`src/rtl/fp_mul_core.sv`:
```
// Iterative IEEE-754 single-precision multiplier: 24-cycle shift-add mantissa core,
// then normalize/special-case resolution. Fixed 26-cycle start-to-done latency.
module fp_mul_core (
  input  logic        clk,
  input  logic        reset,
  input  logic        mul_enable,
  input  logic [31:0] a,
  input  logic [31:0] b,
  output logic [31:0] product,
  output logic        mul_done,
  output logic        busy
);

  // state | meaning
  // IDLE  | waiting for mul_enable; product holds last result
  // MUL   | one shift-add step per cycle, 24 steps
  // NORM  | normalize, exponent, specials; register product
  // DONE  | mul_done pulse, then back to IDLE
  typedef enum logic [1:0] {IDLE, MUL, NORM, DONE} state_t;

  state_t      r_state;
  logic [31:0] r_a;
  logic [31:0] r_b;
  logic [47:0] r_acc;
  logic [23:0] r_mb;
  logic [4:0]  r_cnt;

  logic [23:0]       w_ma;
  logic [24:0]       w_sum;
  logic [7:0]        w_ea;
  logic [7:0]        w_eb;
  logic              w_sign;
  logic signed [9:0] w_exp;
  logic [22:0]       w_mant;
  logic              w_a_nan, w_b_nan, w_a_inf, w_b_inf, w_a_zero, w_b_zero;
  logic [31:0]       w_result;

  assign w_ma  = {1'b1, r_a[22:0]};
  // Multiplier sits in r_mb, partial product accumulates in the upper half and shifts right.
  assign w_sum = {1'b0, r_acc[47:24]} + (r_mb[0] ? {1'b0, w_ma} : 25'd0);

  assign w_ea     = r_a[30:23];
  assign w_eb     = r_b[30:23];
  assign w_sign   = r_a[31] ^ r_b[31];
  assign w_a_nan  = (w_ea == 8'hFF) && (r_a[22:0] != 23'd0);
  assign w_b_nan  = (w_eb == 8'hFF) && (r_b[22:0] != 23'd0);
  assign w_a_inf  = (w_ea == 8'hFF) && (r_a[22:0] == 23'd0);
  assign w_b_inf  = (w_eb == 8'hFF) && (r_b[22:0] == 23'd0);
  assign w_a_zero = (w_ea == 8'h00);
  assign w_b_zero = (w_eb == 8'h00);
  assign w_exp    = 10'(w_ea) + 10'(w_eb) - 10'd127 + 10'(r_acc[47]);
  assign w_mant   = r_acc[47] ? r_acc[46:24] : r_acc[45:23];

  always_comb begin
    w_result = {w_sign, w_exp[7:0], w_mant};
    if (w_a_nan || w_b_nan || (w_a_inf && w_b_zero) || (w_b_inf && w_a_zero))
      w_result = 32'h7FC0_0000;
    else if (w_a_inf || w_b_inf)
      w_result = {w_sign, 8'hFF, 23'd0};
    else if (w_a_zero || w_b_zero)
      w_result = {w_sign, 31'd0};
    else if (w_exp >= 10'sd255)
      w_result = {w_sign, 8'hFF, 23'd0};
    else if (w_exp <= 10'sd0)
      w_result = {w_sign, 31'd0};
  end

  always_ff @(posedge clk or negedge reset) begin
    if (!reset) begin
      r_state  <= IDLE;
      r_a      <= 32'd0;
      r_b      <= 32'd0;
      r_acc    <= 48'd0;
      r_mb     <= 24'd0;
      r_cnt    <= 5'd0;
      product  <= 32'd0;
      mul_done <= 1'b0;
      busy     <= 1'b0;
    end else begin
      case (r_state)
        IDLE: begin
          mul_done <= 1'b0;
          if (mul_enable) begin
            r_a     <= a;
            r_b     <= b;
            r_acc   <= 48'd0;
            r_mb    <= {1'b1, b[22:0]};
            r_cnt   <= 5'd23;
            busy    <= 1'b1;
            r_state <= MUL;
          end
        end
        MUL: begin
          r_acc <= {w_sum, r_acc[23:1]};
          r_mb  <= {1'b0, r_mb[23:1]};
          if (r_cnt == 5'd0) r_state <= NORM;
          else               r_cnt   <= r_cnt - 5'd1;
        end
        NORM: begin
          product  <= w_result;
          mul_done <= 1'b1;
          r_state  <= DONE;
        end
        DONE: begin
          mul_done <= 1'b0;
          busy     <= 1'b0;
          r_state  <= IDLE;
        end
        default: r_state <= IDLE;
      endcase
    end
  end

endmodule

```
`config.mk`:
```
export PLATFORM = ihp-sg13g2
export DESIGN_NAME = fp_mul_core
export DESIGN_NICKNAME = d
export VERILOG_FILES = /design/src/rtl/fp_mul_core.sv
export SDC_FILE = /design/constraint.sdc
export NUM_CORES = 1
export LEC_CHECK = 0
export ABC_AREA = 1
export BUFFER_PORTS_ARGS = -buffer_cell sg13g2_buf_2
export CAP_MARGIN = 0
export CORE_UTILIZATION = 53
export DETAILED_ROUTE_END_ITERATION = 12
export PLACE_DENSITY = 0.78
export SLEW_MARGIN = 40
export SYNTH_ARGS = -nofsm -noshare
export SYNTH_HDL_FRONTEND = slang
export SYNTH_SLANG_ARGS = --single-unit
```
`constraint.sdc`:
```
create_clock -name clk -period 2 [get_ports clk]
set_clock_uncertainty 0.15 [all_clocks]
set_input_delay 0.4 -clock clk [delete_from_list [all_inputs] [get_ports clk]]
set_output_delay 0.4 -clock clk [all_outputs]
set_load 0.01 [all_outputs]
```
* Yosys cells after proc, flatten, opt, wreduce, memory -nomap -nowiden
Index checks and enable logic that the tools add are counted.
** Cells by class
- Equal/unequal tests :: 8
- Reduce and logical (&&, ||, !) cells :: 28
- Shift operators :: 0
- Mux-type cells :: 20
- Bitwise gates (word level) :: 1
- Order comparisons :: 2
- Div/mod/pow operators :: 0
- Multiply operators :: 0
- $add $sub $neg :: 5
** Operator list (number)
- two-way mux 31 bit :: 4
- case mux 48 bit (2 select lines) :: 1
- two-way mux 24 bit :: 2
- two-way mux 48 bit :: 1
- case mux 24 bit (2 select lines) :: 1
- logical NOT 23 bit :: 2
- nonzero test 23 bit :: 2
- two-way mux 32 bit :: 1
- adder 24 x 24 -> 25 bit :: 1
- two-way mux 23 bit :: 1
- == test 8 bit, second input constant :: 2
- logical NOT 8 bit :: 2
- adder 10 x 1 -> 10 bit :: 1
- greater-or-equal comparator 10 x 9 -> 1 bit, second input constant :: 1
- less-or-equal comparator 10 x 1 -> 1 bit, second input constant :: 1
- two-way mux 5 bit :: 2
- case mux 5 bit (2 select lines) :: 1
- subtractor 9 x 7 -> 10 bit, second input constant :: 1
- adder 8 x 8 -> 9 bit :: 1
- case mux 2 bit (4 select lines) :: 1
- AND reduction 2 bit :: 4
- logical AND 1 bit :: 6
- != test 2 bit, second input constant :: 3
- nonzero test 2 bit :: 3
- other kinds (12) :: 19
** Storage, ports and cells
- RAM bits :: 0
- Logic and storage cells :: 73
- Latch bits :: 0
- Memory bits (read-only) :: 0
- Memories kept :: 0
- Bits in registers :: 177
- Input port bits :: 67

* Longest topological paths before layout
Gate-level depths: netlist of the first run.
- Depth after elaboration :: 9
- Gate-level depth with buffers :: 27

* Least setup slack after synthesis of the first run
OpenSTA, ideal clock, no wires.
- Kind :: register -> register
- Start point :: register r_acc[47]
- End point :: register product[0]
- Setup time :: 0.128 ns
- Stages on the path, launching flop included :: 23
- Data required time :: 1.722 ns
- Period minus slack after synthesis :: 2.085 ns
- Setup slack :: -0.085 ns
- Arrival :: 1.806 ns
- Cells stage by stage :: dfrbpq_1 buf_4 xor2_1 nor2_2 nand2_2 nand2b_2 nand2_2 nand3b_1 nand2_2 o21ai_1 a21oi_2 nand2b_1 nand2_2 inv_2 nand2_2 nand3_1 nand2_2 or3_2 nand2_2 nor2_2 buf_8 nand3_1 o21ai_1
** On the way
- Cells in the longest elaborated chain, start to end :: 7
** RTL lines
- from (decl) :: line 24 : logic [47:0] r_acc;
- from (signal assigned) :: line 94 : r_acc <= {w_sum, r_acc[23:1]};
- adder 10 x 1 -> 10 bit :: line 51 : assign w_exp = 10'(w_ea) + 10'(w_eb) - 10'd127 + 10'(r_acc[47]);
- less-or-equal comparator 10 x 1 -> 1 bit :: line 64 : else if (w_exp <= 10'sd0)
- two-way mux 31 bit :: line 64
- two-way mux 31 bit * :: line 62 : else if (w_exp >= 10'sd255)
- two-way mux 31 bit * :: line 60 : else if (w_a_zero || w_b_zero)
- two-way mux 31 bit * :: line 58 : else if (w_a_inf || w_b_inf)
- two-way mux 32 bit * :: line 56 : if (w_a_nan || w_b_nan || (w_a_inf && w_b_zero) || (w_b_inf && w_a_zero))
- to (signal assigned) :: line 100 : product <= w_result;
- to (decl) :: line 9 : output logic [31:0] product,
Every way passes the cells marked *; elsewhere a longest branch is shown, timed or not.
A chain may end at the register's enable or synchronous reset.

* Final worst setup path of the first run
- Start point :: register r_mb[0]
- End point :: register r_acc[43]
** On the way
- Cells in the longest elaborated chain, start to end :: 3
** RTL lines
- from (decl) :: line 25 : logic [23:0] r_mb;
- from (signal assigned) :: line 87 : r_mb <= {1'b1, b[22:0]};
- from (signal assigned) :: line 95 : r_mb <= {1'b0, r_mb[23:1]};
- two-way mux 24 bit :: line 40 : assign w_sum = {1'b0, r_acc[47:24]} + (r_mb[0] ? {1'b0, w_ma} : 25'd0);
- adder 24 x 24 -> 25 bit :: line 40
- case mux 48 bit (2 select lines) :: line 80 : case (r_state)
Every way passes these cells.

==> results of run 1 <==
==> per-stage QoR <==
step	setup TNS (ns)	power [mW]	hold WS [ns]
finish	-5.52	17.0	0.0434
global route	-12.75	18.1	0.00418
CTS	-3.84	16.8	0.0255
detailed placement	-3.84	13.0	0.132
global placement	-1.26	12.8	0.129
floorplan	-1.45	11.0	0.118
==> final timing paths <==
| check | start | to | slack, ns | cells after the start |
|---|---|---|---|---|
| setup / recovery | r_mb[0] | r_acc[43] | -0.24 | 24 |
| hold / removal | a[21] | r_a[21] | 0.04 | 3 |
| setup reg to reg | r_mb[0] | r_acc[43] | -0.24 | 24 |
| hold reg to reg | product[21] | product[21] | 0.13 | 2 |
| max in group asynchronous | reset | r_acc[28] | 0.94 | 4 |
| min in group asynchronous | reset | product[21] | 0.14 | 1 |
==> kinds of logic after synthesis <==
kind of cell / synth area share [%]
simple gates: 23.4
xor+xnor: 2.58
compound gates: 13.3
mux: 2.87
flops: 49.7
buf+inv: 8.08
==> routing by layer <==
layer,share of wire (%),global-route usage [%],vias up
Metal1,-,-,4158
Metal2,54,27.8,3590
Metal3,41,15.3,230
Metal4,4.4,0.331,0
Metal5,0,0,-
==> timing repair <==
item / CTS / global route
gates resized for setup: 19 / 18
setup endpoints to repair: 38 / 48
setup buffers: 62 / 11
pin swaps: 17 / 19
==> synthesized netlist by cell type, types with 3 or more instances <==
| cell | count |
|---|---|
| mux2_1 | 24 |
| a21o_1 | 5 |
| dlygate4sd2_1 | 6 |
| nor2_2 | 3 |
| nor2_1 | 65 |
| dfrbpq_1 | 154 |
| nand4_1 | 7 |
| nand3b_1 | 9 |
| xnor2_1 | 14 |
| and3_1 | 3 |
| buf_8 | 5 |
| nor4_1 | 16 |
| xor2_1 | 13 |
| a22oi_1 | 11 |
| nand2b_1 | 29 |
| nand3_1 | 52 |
| o21ai_1 | 126 |
| nand2_2 | 27 |
| a21oi_1 | 70 |
| buf_1 | 33 |
| inv_1 | 114 |
| nand2_1 | 169 |
| nor3_1 | 23 |
| nor2b_1 | 14 |
| inv_2 | 8 |
==> area by class of cell <==
class,instances,area [um^2]
flip-flops and latches,154,7550
clock inverters,6,32.7
clock buffers,50,1510
inverters,124,708
multi-input cells,689,6490
repair buffers,341,2790
fillers,1347,8940
==> sequential cells by signal, summed over array words and instances (netlist names) <==
name and count:
r_b 32, r_state 2, product 32, r_a 32
mul_done 1, r_cnt 5, busy 1, r_acc 25
r_mb 24
==> worst max-delay path, delay by kind of cell, from the launching register on <==
family	cells	cell delay (ns)
DFF	1	0.21
AOI/OAI and AO/OA	1	0.12
and+or+nand+nor	20	1.44
buffers and inverters	3	0.20
==> where the power goes <==
group	switching, mW	total, mW	internal, mW
Combinational	3.91	6.82	2.91
Clock	1.07	3.46	2.38
Sequential	0.553	6.73	6.18
Total	5.53	17.0	11.5
==> cells in the final DEF, fill, tap and decap left out, types with 8 or more instances in the layout <==
cell type	count
nor2_1	63
nand2_1	160
nand2b_1	29
nand3b_1	9
xor2_1	13
a22oi_1	11
o21ai_1	126
inv_1	120
buf_2	120
buf_16	16
dfrbpq_1	150
nor3_1	21
inv_2	8
xnor2_1	14
buf_8	39
mux2_1	24
nand2_2	36
nor4_1	16
nor2b_1	11
a21oi_1	66
buf_1	216
nand3_1	52
==> metrics.cfg, run 1 <==
[job]
maxCapViolations = 0

[timing]
slew_headroom_pct = 85.9
rsz0062_at_grt = yes
hold_violations = 0
min_period_over_period_pct = 112
timing.final.ws_setup_ns = -0.243
finalMaxSlewViolations = 0
drv_fanout = 1
min_period_ns = 2.24
tightest_slew_ns = 0.353
timing.fmax_mhz = 446
setup_viol = 40

[yosys]
synthesis.area_um2 = 15200
synth-seq-cells = 154
syn_inst = 1014
yosysWarnings = 1
synth_top_area_share_pct = 49.7
synth_largest_area_cell = dfrbpq_1
syn_area_per_cell_um2 = 15.0
synth_top_flop_cell = dfrbpq_1
yosys-top-cells-area = dfrbpq_1 50%, nand2_1 8.1%, o21ai_1 7.5%, a21oi_1 4.2%, inv_1 4.1%
ys_types = 35
synth.net_count = 1081
seq_area_frac_synth_pct = 49.7

[clocking]
insertion_delay_ns = 0.38
clockBufferDepth = 3
clock_sinks = 154
htreeDepth = 5
cts_root_buffer = buf_8
clkSlewWorstSetupHoldPaths_ns = 0.03
holdBufCountCts = 0
cts_inserted_buffers = 49
cts_tree = built

[layout]
layout.cells.non_filler = 1364
diodes = 0
fin_nets = 1426
final_util_pct = 68.1
syn_to_final_growth_pct = 25.8
final_layout_size_suffix_gt1_share_pct = 17.8
final_cell_area_um2 = 19100

[setup_path]
worst_ep_arrival_time_ns = 2.34
critPathMaxFanout = 5
crit_top_cell = nand2_2
max_stage_delay_ns = 0.21
cp_slowest_cell = dfrbpq_2
worst_setup_path_start_kind = register
path_cells = buf_8 -> inv_8 -> o21ai_1 -> nand3_1 -> nand3_1 -> nand3_1 -> nand2_2 -> nand2_2 -> nand2_2 -> nand3_1 -> nand2_2 -> nand3_1 -> nand2_2 -> nand3_1 -> nand2_2 -> nand2_2 -> nand2_2 -> nand2_2 -> nand2_2 -> nand2_2 -> buf_1 -> nand3_1 -> nand3_1 -> nand2_1
worstSetupPathType = reg2reg
end_kind = register
worst_ep_required_time_ns = 2.10

[global_routing]
grt_pass1_wl_um = 51500
grt_usage_pct = 10.5
grt_pass1_vias = 8026
antenna_found_initial = 0
grt_max_degree = 17
overflow = 0

[route]
detail-route-antenna-nets = 0
metal2_length_um = 17500
drcViolationCount = 0
vias = 7978
wirelength_um = 32100
vias_per_cell = 5.85
drt_iter0_drc = 529
wl_per_cell_um = 23.5
routed-wl-metal3_um = 13200
first_pass_iters = 5
wl_metal4_um = 1420

[placement]
port_buffers = 100
dp_hpwl_um = 23200
pre_cts_ws_ns = -0.188
placed_area_um2 = 17100
dp_cells = 1264
place_congestion = 0.506

[power_and_ir_drop]
p_per_area_nw_per_um2 = 891
p_leak_nw = 697
ir_drop_v = 0.0200

[die]
dieHeight_um = 204
fp.dieW_um = 204
initial_core_util_pct = 54.1
core_um2 = 28000
taps = 0
io_pins = 101
rows = 44
dieArea_um2 = 41700

[outcome]
outcome = complete, but fails checks
violations = max-fanout violations, negative setup slack

[hold_path]
hp-class = in2reg

No activity file was read; power rests on OpenSTA's default activity.
==> run 2: changes to the inputs <==
--- a/config.mk
+++ b/config.mk
@@ -8,9 +8,9 @@
 export ABC_AREA = 1
 export BUFFER_PORTS_ARGS = -buffer_cell sg13g2_buf_2
 export CAP_MARGIN = 0
-export CORE_UTILIZATION = 53
+export CORE_UTILIZATION = 23
 export DETAILED_ROUTE_END_ITERATION = 12
-export PLACE_DENSITY = 0.78
+export PLACE_DENSITY = 0.38
 export SLEW_MARGIN = 40
 export SYNTH_ARGS = -nofsm -noshare
 export SYNTH_HDL_FRONTEND = slang
==> run 2 against run 1 <==
  * The run still ends with max-fanout violations, negative setup slack unresolved
  * Count of clock-buffer cells in the layout increased by 2
  * Sequential share of layout area shrank 1.2 points
  * Core utilization fell by 38 points
  * Critical endpoint is now r_acc[47]
  * Routed wire length grew 18%
  * Maximum frequency increased by 1.6%
  * Power is 4.9% higher
  * Via count fell by 0.23%
  * Highest routed layer unchanged
  * Sequential power barely moved
  * Global-route usage shrank 4.6 points
==> metrics.cfg, run 2 (synthesis gave the netlist of run 1 again) <==
[outcome]
outcome = complete, but fails checks
violations = max-fanout violations, negative setup slack

[timing]
fin_hold_ws_ns = 0.0390
tightest_slew_ns = 0.375
setup_viol = 41
timing.final.ws_setup_ns = -0.207
min_period_over_period_pct = 110
timing.fmax_mhz = 453
hold_violations = 0
drv_fanout = 1
min_period_ns = 2.21
setup_tns_ns = -6.60
slew_headroom_pct = 85.0
rsz0062_at_grt = yes
finalMaxSlewViolations = 0

[power_and_ir_drop]
total_power_mw = 17.8
ir_drop_v = 0.0215
p_leak_nw = 2920
p_per_area_nw_per_um2 = 906

[clocking]
cts_inserted_buffers = 49
cts_tree = built
insertion_delay_ns = 0.38
clock_sinks = 154
htreeDepth = 5
clockBufferDepth = 3
holdBufCountCts = 0
cts_root_buffer = buf_8
clkSlewWorstSetupHoldPaths_ns = 0.03

[die]
rows = 67
core_um2 = 64900
fp.dieW_um = 292
io_pins = 101
dieHeight_um = 292
taps = 0
initial_core_util_pct = 23.4
dieArea_um2 = 85200

[route]
wl_per_cell_um = 26.5
vias = 7960
drt_iter0_drc = 249
wirelength_um = 37700
drcViolationCount = 0
first_pass_iters = 4
vias_per_cell = 5.60
detail-route-antenna-nets = 0

[layout]
diodes = 0
reg.largest.list = product x32, r_a x32, r_b x32
final_cell_area_um2 = 19700
syn_to_final_growth_pct = 29.7
final_util_pct = 30.3
layout_commonest_cell = buf_1
multiInputGateArea_um2 = 6510
fin_nets = 1482
seq_area_um2 = 7550
n_fill_cell = 4453
final_layout_size_suffix_gt1_share_pct = 18.1
layout_common_cells = 264 x buf_1, 156 x nand2_1, 150 x dfrbpq_1, 126 x o21ai_1, 120 x buf_2

[placement]
placed_area_um2 = 17300
dp_hpwl_um = 28700
port_buffers = 100
place_congestion = 0.467

[global_routing]
grt_pass1_wl_um = 57900
grt_pass1_vias = 8656
overflow = 0
grt_max_degree = 17
grt_usage_pct = 5.95
antenna_found_initial = 0

[setup_path]
worst_ep_arrival_time_ns = 2.31
reg2reg_from = r_mb[0]
end_kind = register
worst_ep_required_time_ns = 2.11
crit_top_cell = nand2_2
reg2reg_to = r_acc[47]
path_delay_family = simple AND/OR/NAND/NOR gates
rr_worst_depth = 25
worst_setup_path_start_kind = register
cp_slowest_cell = dfrbpq_2
worstSetupPathType = reg2reg
critPathMaxFanout = 4
critPathBufInv = 2
reg2reg_setup_slack_ns = -0.21
max_stage_delay_ns = 0.22

[job]
maxCapViolations = 0

[hold_path]
holdPathStages = 3
holdPathEnd = r_a[19]
hp-class = in2reg
hold_start = a[19]

-- run 2: changes by cell type in the layout (fill, tap and decap cells not counted), sizes merged --
cell,previous run,this run
buf,391,449
-- run 2: worst min-delay path: stages --
cell and delay [ns]:
buf_2 0.06, nand2_1 0.04, o21ai_1 0.04
-- run 2: per-stage QoR --
stage,setup WS (ns),cells
floorplan,-0.0751,1014
global placement,-0.180,1279
detailed placement,-0.205,1279
CTS,-0.199,1466
global route,-0.408,1422
finish,-0.207,1422
-- run 2: routing by layer --
metal / vias to the layer above / wire [um] / global-route usage (%)
Metal2: 3601 / 20200 / 14.3
Metal1: 4265 / - / -
Metal4: 0 / 832 / 0.171
Metal3: 94 / 16700 / 9.77
Metal5: - / 0 / 0
-- run 2: power by group --
group | switching, mW | internal [mW]
logic | 4.13 | 3.46
clock network | 1.13 | 2.40
registers | 0.536 | 6.18
total | 5.80 | 12.0
-- run 2: final cells by class --
| class | count | share of cell area (%) |
|---|---|---|
| Clock buffer | 52 | 7.75 |
| Inverter | 124 | 3.60 |
| Multi-Input combinational cell | 689 | 33.1 |
| Clock inverter | 6 | 0.166 |
| Timing Repair Buffer | 397 | 17.0 |
| Sequential cell | 154 | 38.4 |
-- run 2: worst max path at each step --
stage                          from  depth (start not counted)     endpoint  slack [ns]
after floorplan           r_acc[47]                         22   product[0]       -0.08
after global placement      r_b[24]                         21  product[19]       -0.18
after detailed placement    r_b[24]                         22  product[19]       -0.21
after CTS                   r_a[24]                         22  product[19]       -0.20
after global routing        r_b[24]                         21  product[14]       -0.41
final                       r_mb[0]                         25    r_acc[47]       -0.21
-- run 2: repair_timing --
| item | in CTS | in global routing |
|---|---|---|
| resized for setup | 15 | 28 |
| endpoints found under the setup margin | 39 | 50 |
| gates cloned | 0 | 0 |
| setup buffers | 133 | 11 |
| pin swaps | 10 | 17 |
==> run 3: changes to the inputs <==
--- a/config.mk
+++ b/config.mk
@@ -8,9 +8,10 @@
 export ABC_AREA = 1
 export BUFFER_PORTS_ARGS = -buffer_cell sg13g2_buf_2
 export CAP_MARGIN = 0
+export CORE_MARGIN = 25
 export CORE_UTILIZATION = 23
 export DETAILED_ROUTE_END_ITERATION = 12
-export PLACE_DENSITY = 0.38
+export PLACE_DENSITY_LB_ADDON = 0.3
 export SLEW_MARGIN = 40
 export SYNTH_ARGS = -nofsm -noshare
 export SYNTH_HDL_FRONTEND = slang
==> run 3 against run 2 <==
  * The run still ends with max-fanout violations, negative setup slack unresolved
  * Hold slack gained 0.0084 ns
  * Clock power shrank 1%
  * Die area grew 11%
  * Power shrank 0.66%
  * Critical path type unchanged
  * Largest power group unchanged
  * Highest routed layer is now Metal5
==> metrics.cfg, run 3 (synthesis gave the netlist of run 1 again) <==
[outcome]
outcome = complete, but fails checks
violations = max-fanout violations, negative setup slack

[clocking]
clkSlewWorstSetupHoldPaths_ns = 0.03
insertion_delay_ns = 0.38
clock_sinks = 154
clockBufferDepth = 3
cts_root_buffer = buf_8
cts_tree = built
cts_inserted_buffers = 49
htreeDepth = 5

[route]
detail-route-antenna-nets = 0
first_pass_iters = 4
drt_iter0_drc = 350
vias = 7721
drcViolationCount = 0
wirelength_um = 35900
vias_per_cell = 5.53
wl_per_cell_um = 25.7

[placement]
dp_hpwl_um = 27800
port_buffers = 100
dp_cells = 1272
placed_area_um2 = 17200
place_congestion = 0.485

[timing]
tightest_slew_ns = 0.280
timing.final.ws_setup_ns = -0.265
timing.fmax_mhz = 442
min_period_ns = 2.26
hold_violations = 0
slew_headroom_pct = 88.8
setup_viol = 40
min_period_over_period_pct = 113
finalMaxSlewViolations = 0
drv_fanout = 1
rsz0062_at_grt = yes

[job]
maxCapViolations = 0

[setup_path]
path_cells = xnor2_1 -> xnor2_1 -> nand2_2 -> nand2b_2 -> nand2_2 -> nand3b_1 -> nand2_2 -> o21ai_1 -> a21oi_2 -> nand2b_1 -> nand2_2 -> inv_2 -> nand2_2 -> nand3_1 -> nand2_2 -> or3_2 -> nand2_2 -> nor2_2 -> buf_8 -> buf_16 -> buf_1 -> nand2_2 -> a22oi_1
worst_ep_arrival_time_ns = 2.36
worst_ep_required_time_ns = 2.09
end_kind = register
reg2reg_setup_slack_ns = -0.26
cp_slowest_cell = dfrbpq_2
max_stage_delay_ns = 0.19
path_delay_family = simple AND/OR/NAND/NOR gates
worstSetupPathType = reg2reg
worst_setup_path_start_kind = register
critPathBufInv = 4
critPathMaxFanout = 8
crit_top_cell = nand2_2

[layout]
final_util_pct = 30.0
seq_area_um2 = 7550
syn_to_final_growth_pct = 28.5
fin_nets = 1457
multiInputGateArea_um2 = 6540
reg.largest.list = product x32, r_a x32, r_b x32
diodes = 0
final_cell_area_um2 = 19500
layout.cells.non_filler = 1395
layout_commonest_cell = buf_1
layout_common_cells = 239 x buf_1, 151 x nand2_1, 149 x dfrbpq_1, 126 x o21ai_1, 121 x buf_2
n_fill_cell = 4448
final_layout_size_suffix_gt1_share_pct = 18.9

[die]
taps = 0
rows = 67
core_um2 = 64900
io_pins = 101
dieHeight_um = 307
initial_core_util_pct = 23.4
dieArea_um2 = 94100
fp.dieW_um = 307

[global_routing]
antenna_found_initial = 0
grt_max_degree = 17
grt_pass1_wl_um = 55500
grt_usage_pct = 5.11
overflow = 0
grt_pass1_vias = 8196

[hold_path]
hp-class = in2reg

[power_and_ir_drop]
p_per_area_nw_per_um2 = 909
p_leak_nw = 2930
ir_drop_v = 0.0216

run 3: final cells by class:
type / count / share of cell area (%)
Inverter: 124 / 3.66
Multi-Input combinational cell: 689 / 33.6
Clock buffer: 50 / 7.75
Sequential cell: 154 / 38.7
Clock inverter: 6 / 0.168
Timing Repair Buffer: 372 / 16.1
run 3: per-stage QoR:
step	TNS [ns]	hold WS, ns	power [mW]	setup WS (ns)
after floorplan	-1.45	0.118	11.0	-0.0751
after global placement	-4.15	0.131	13.3	-0.175
after detailed placement	-6.14	0.131	13.4	-0.269
after CTS	-6.10	0.0121	17.6	-0.245
after global routing	-14.96	0.00660	19.0	-0.469
final	-7.08	0.0474	17.7	-0.265
run 3: final timing paths:
| check | cells past startpoint | start | end |
|---|---|---|---|
| max in group asynchronous | 4 | reset | r_b[11] |
| max | 23 | r_b[24] | product[22] |
| max reg2reg | 23 | r_b[24] | product[22] |
| min in group asynchronous | 1 | reset | r_b[10] |
| min | 3 | b[10] | r_b[10] |
| min reg2reg | 2 | product[4] | product[4] |
run 3: where the power goes:
group / total [mW] / switching (mW) / internal (mW)
clock network: 3.48 / 1.09 / 2.39
registers: 6.71 / 0.529 / 6.18
logic: 7.53 / 4.11 / 3.42
run 3: routing by layer:
metal	routed length [um]	track usage, %	part of all wire (%)
Metal4	786	0.218	2.2
Metal2	20500	13.2	57
Metal3	14600	7.67	41
Metal5	2	0	0.0056
run 3: worst min-delay path: stages:
cell and delay (ns):
buf_2 0.06, nand2_1 0.04, o21ai_1 0.04
run 3: repair_timing:
item | CTS | global route
hold buffers | 0 | 2
hold endpoints to repair | 0 | 2
setup buffers | 94 | 17
setup endpoints to repair | 39 | 49
pin swaps | 11 | 15
gates resized for setup | 23 | 33
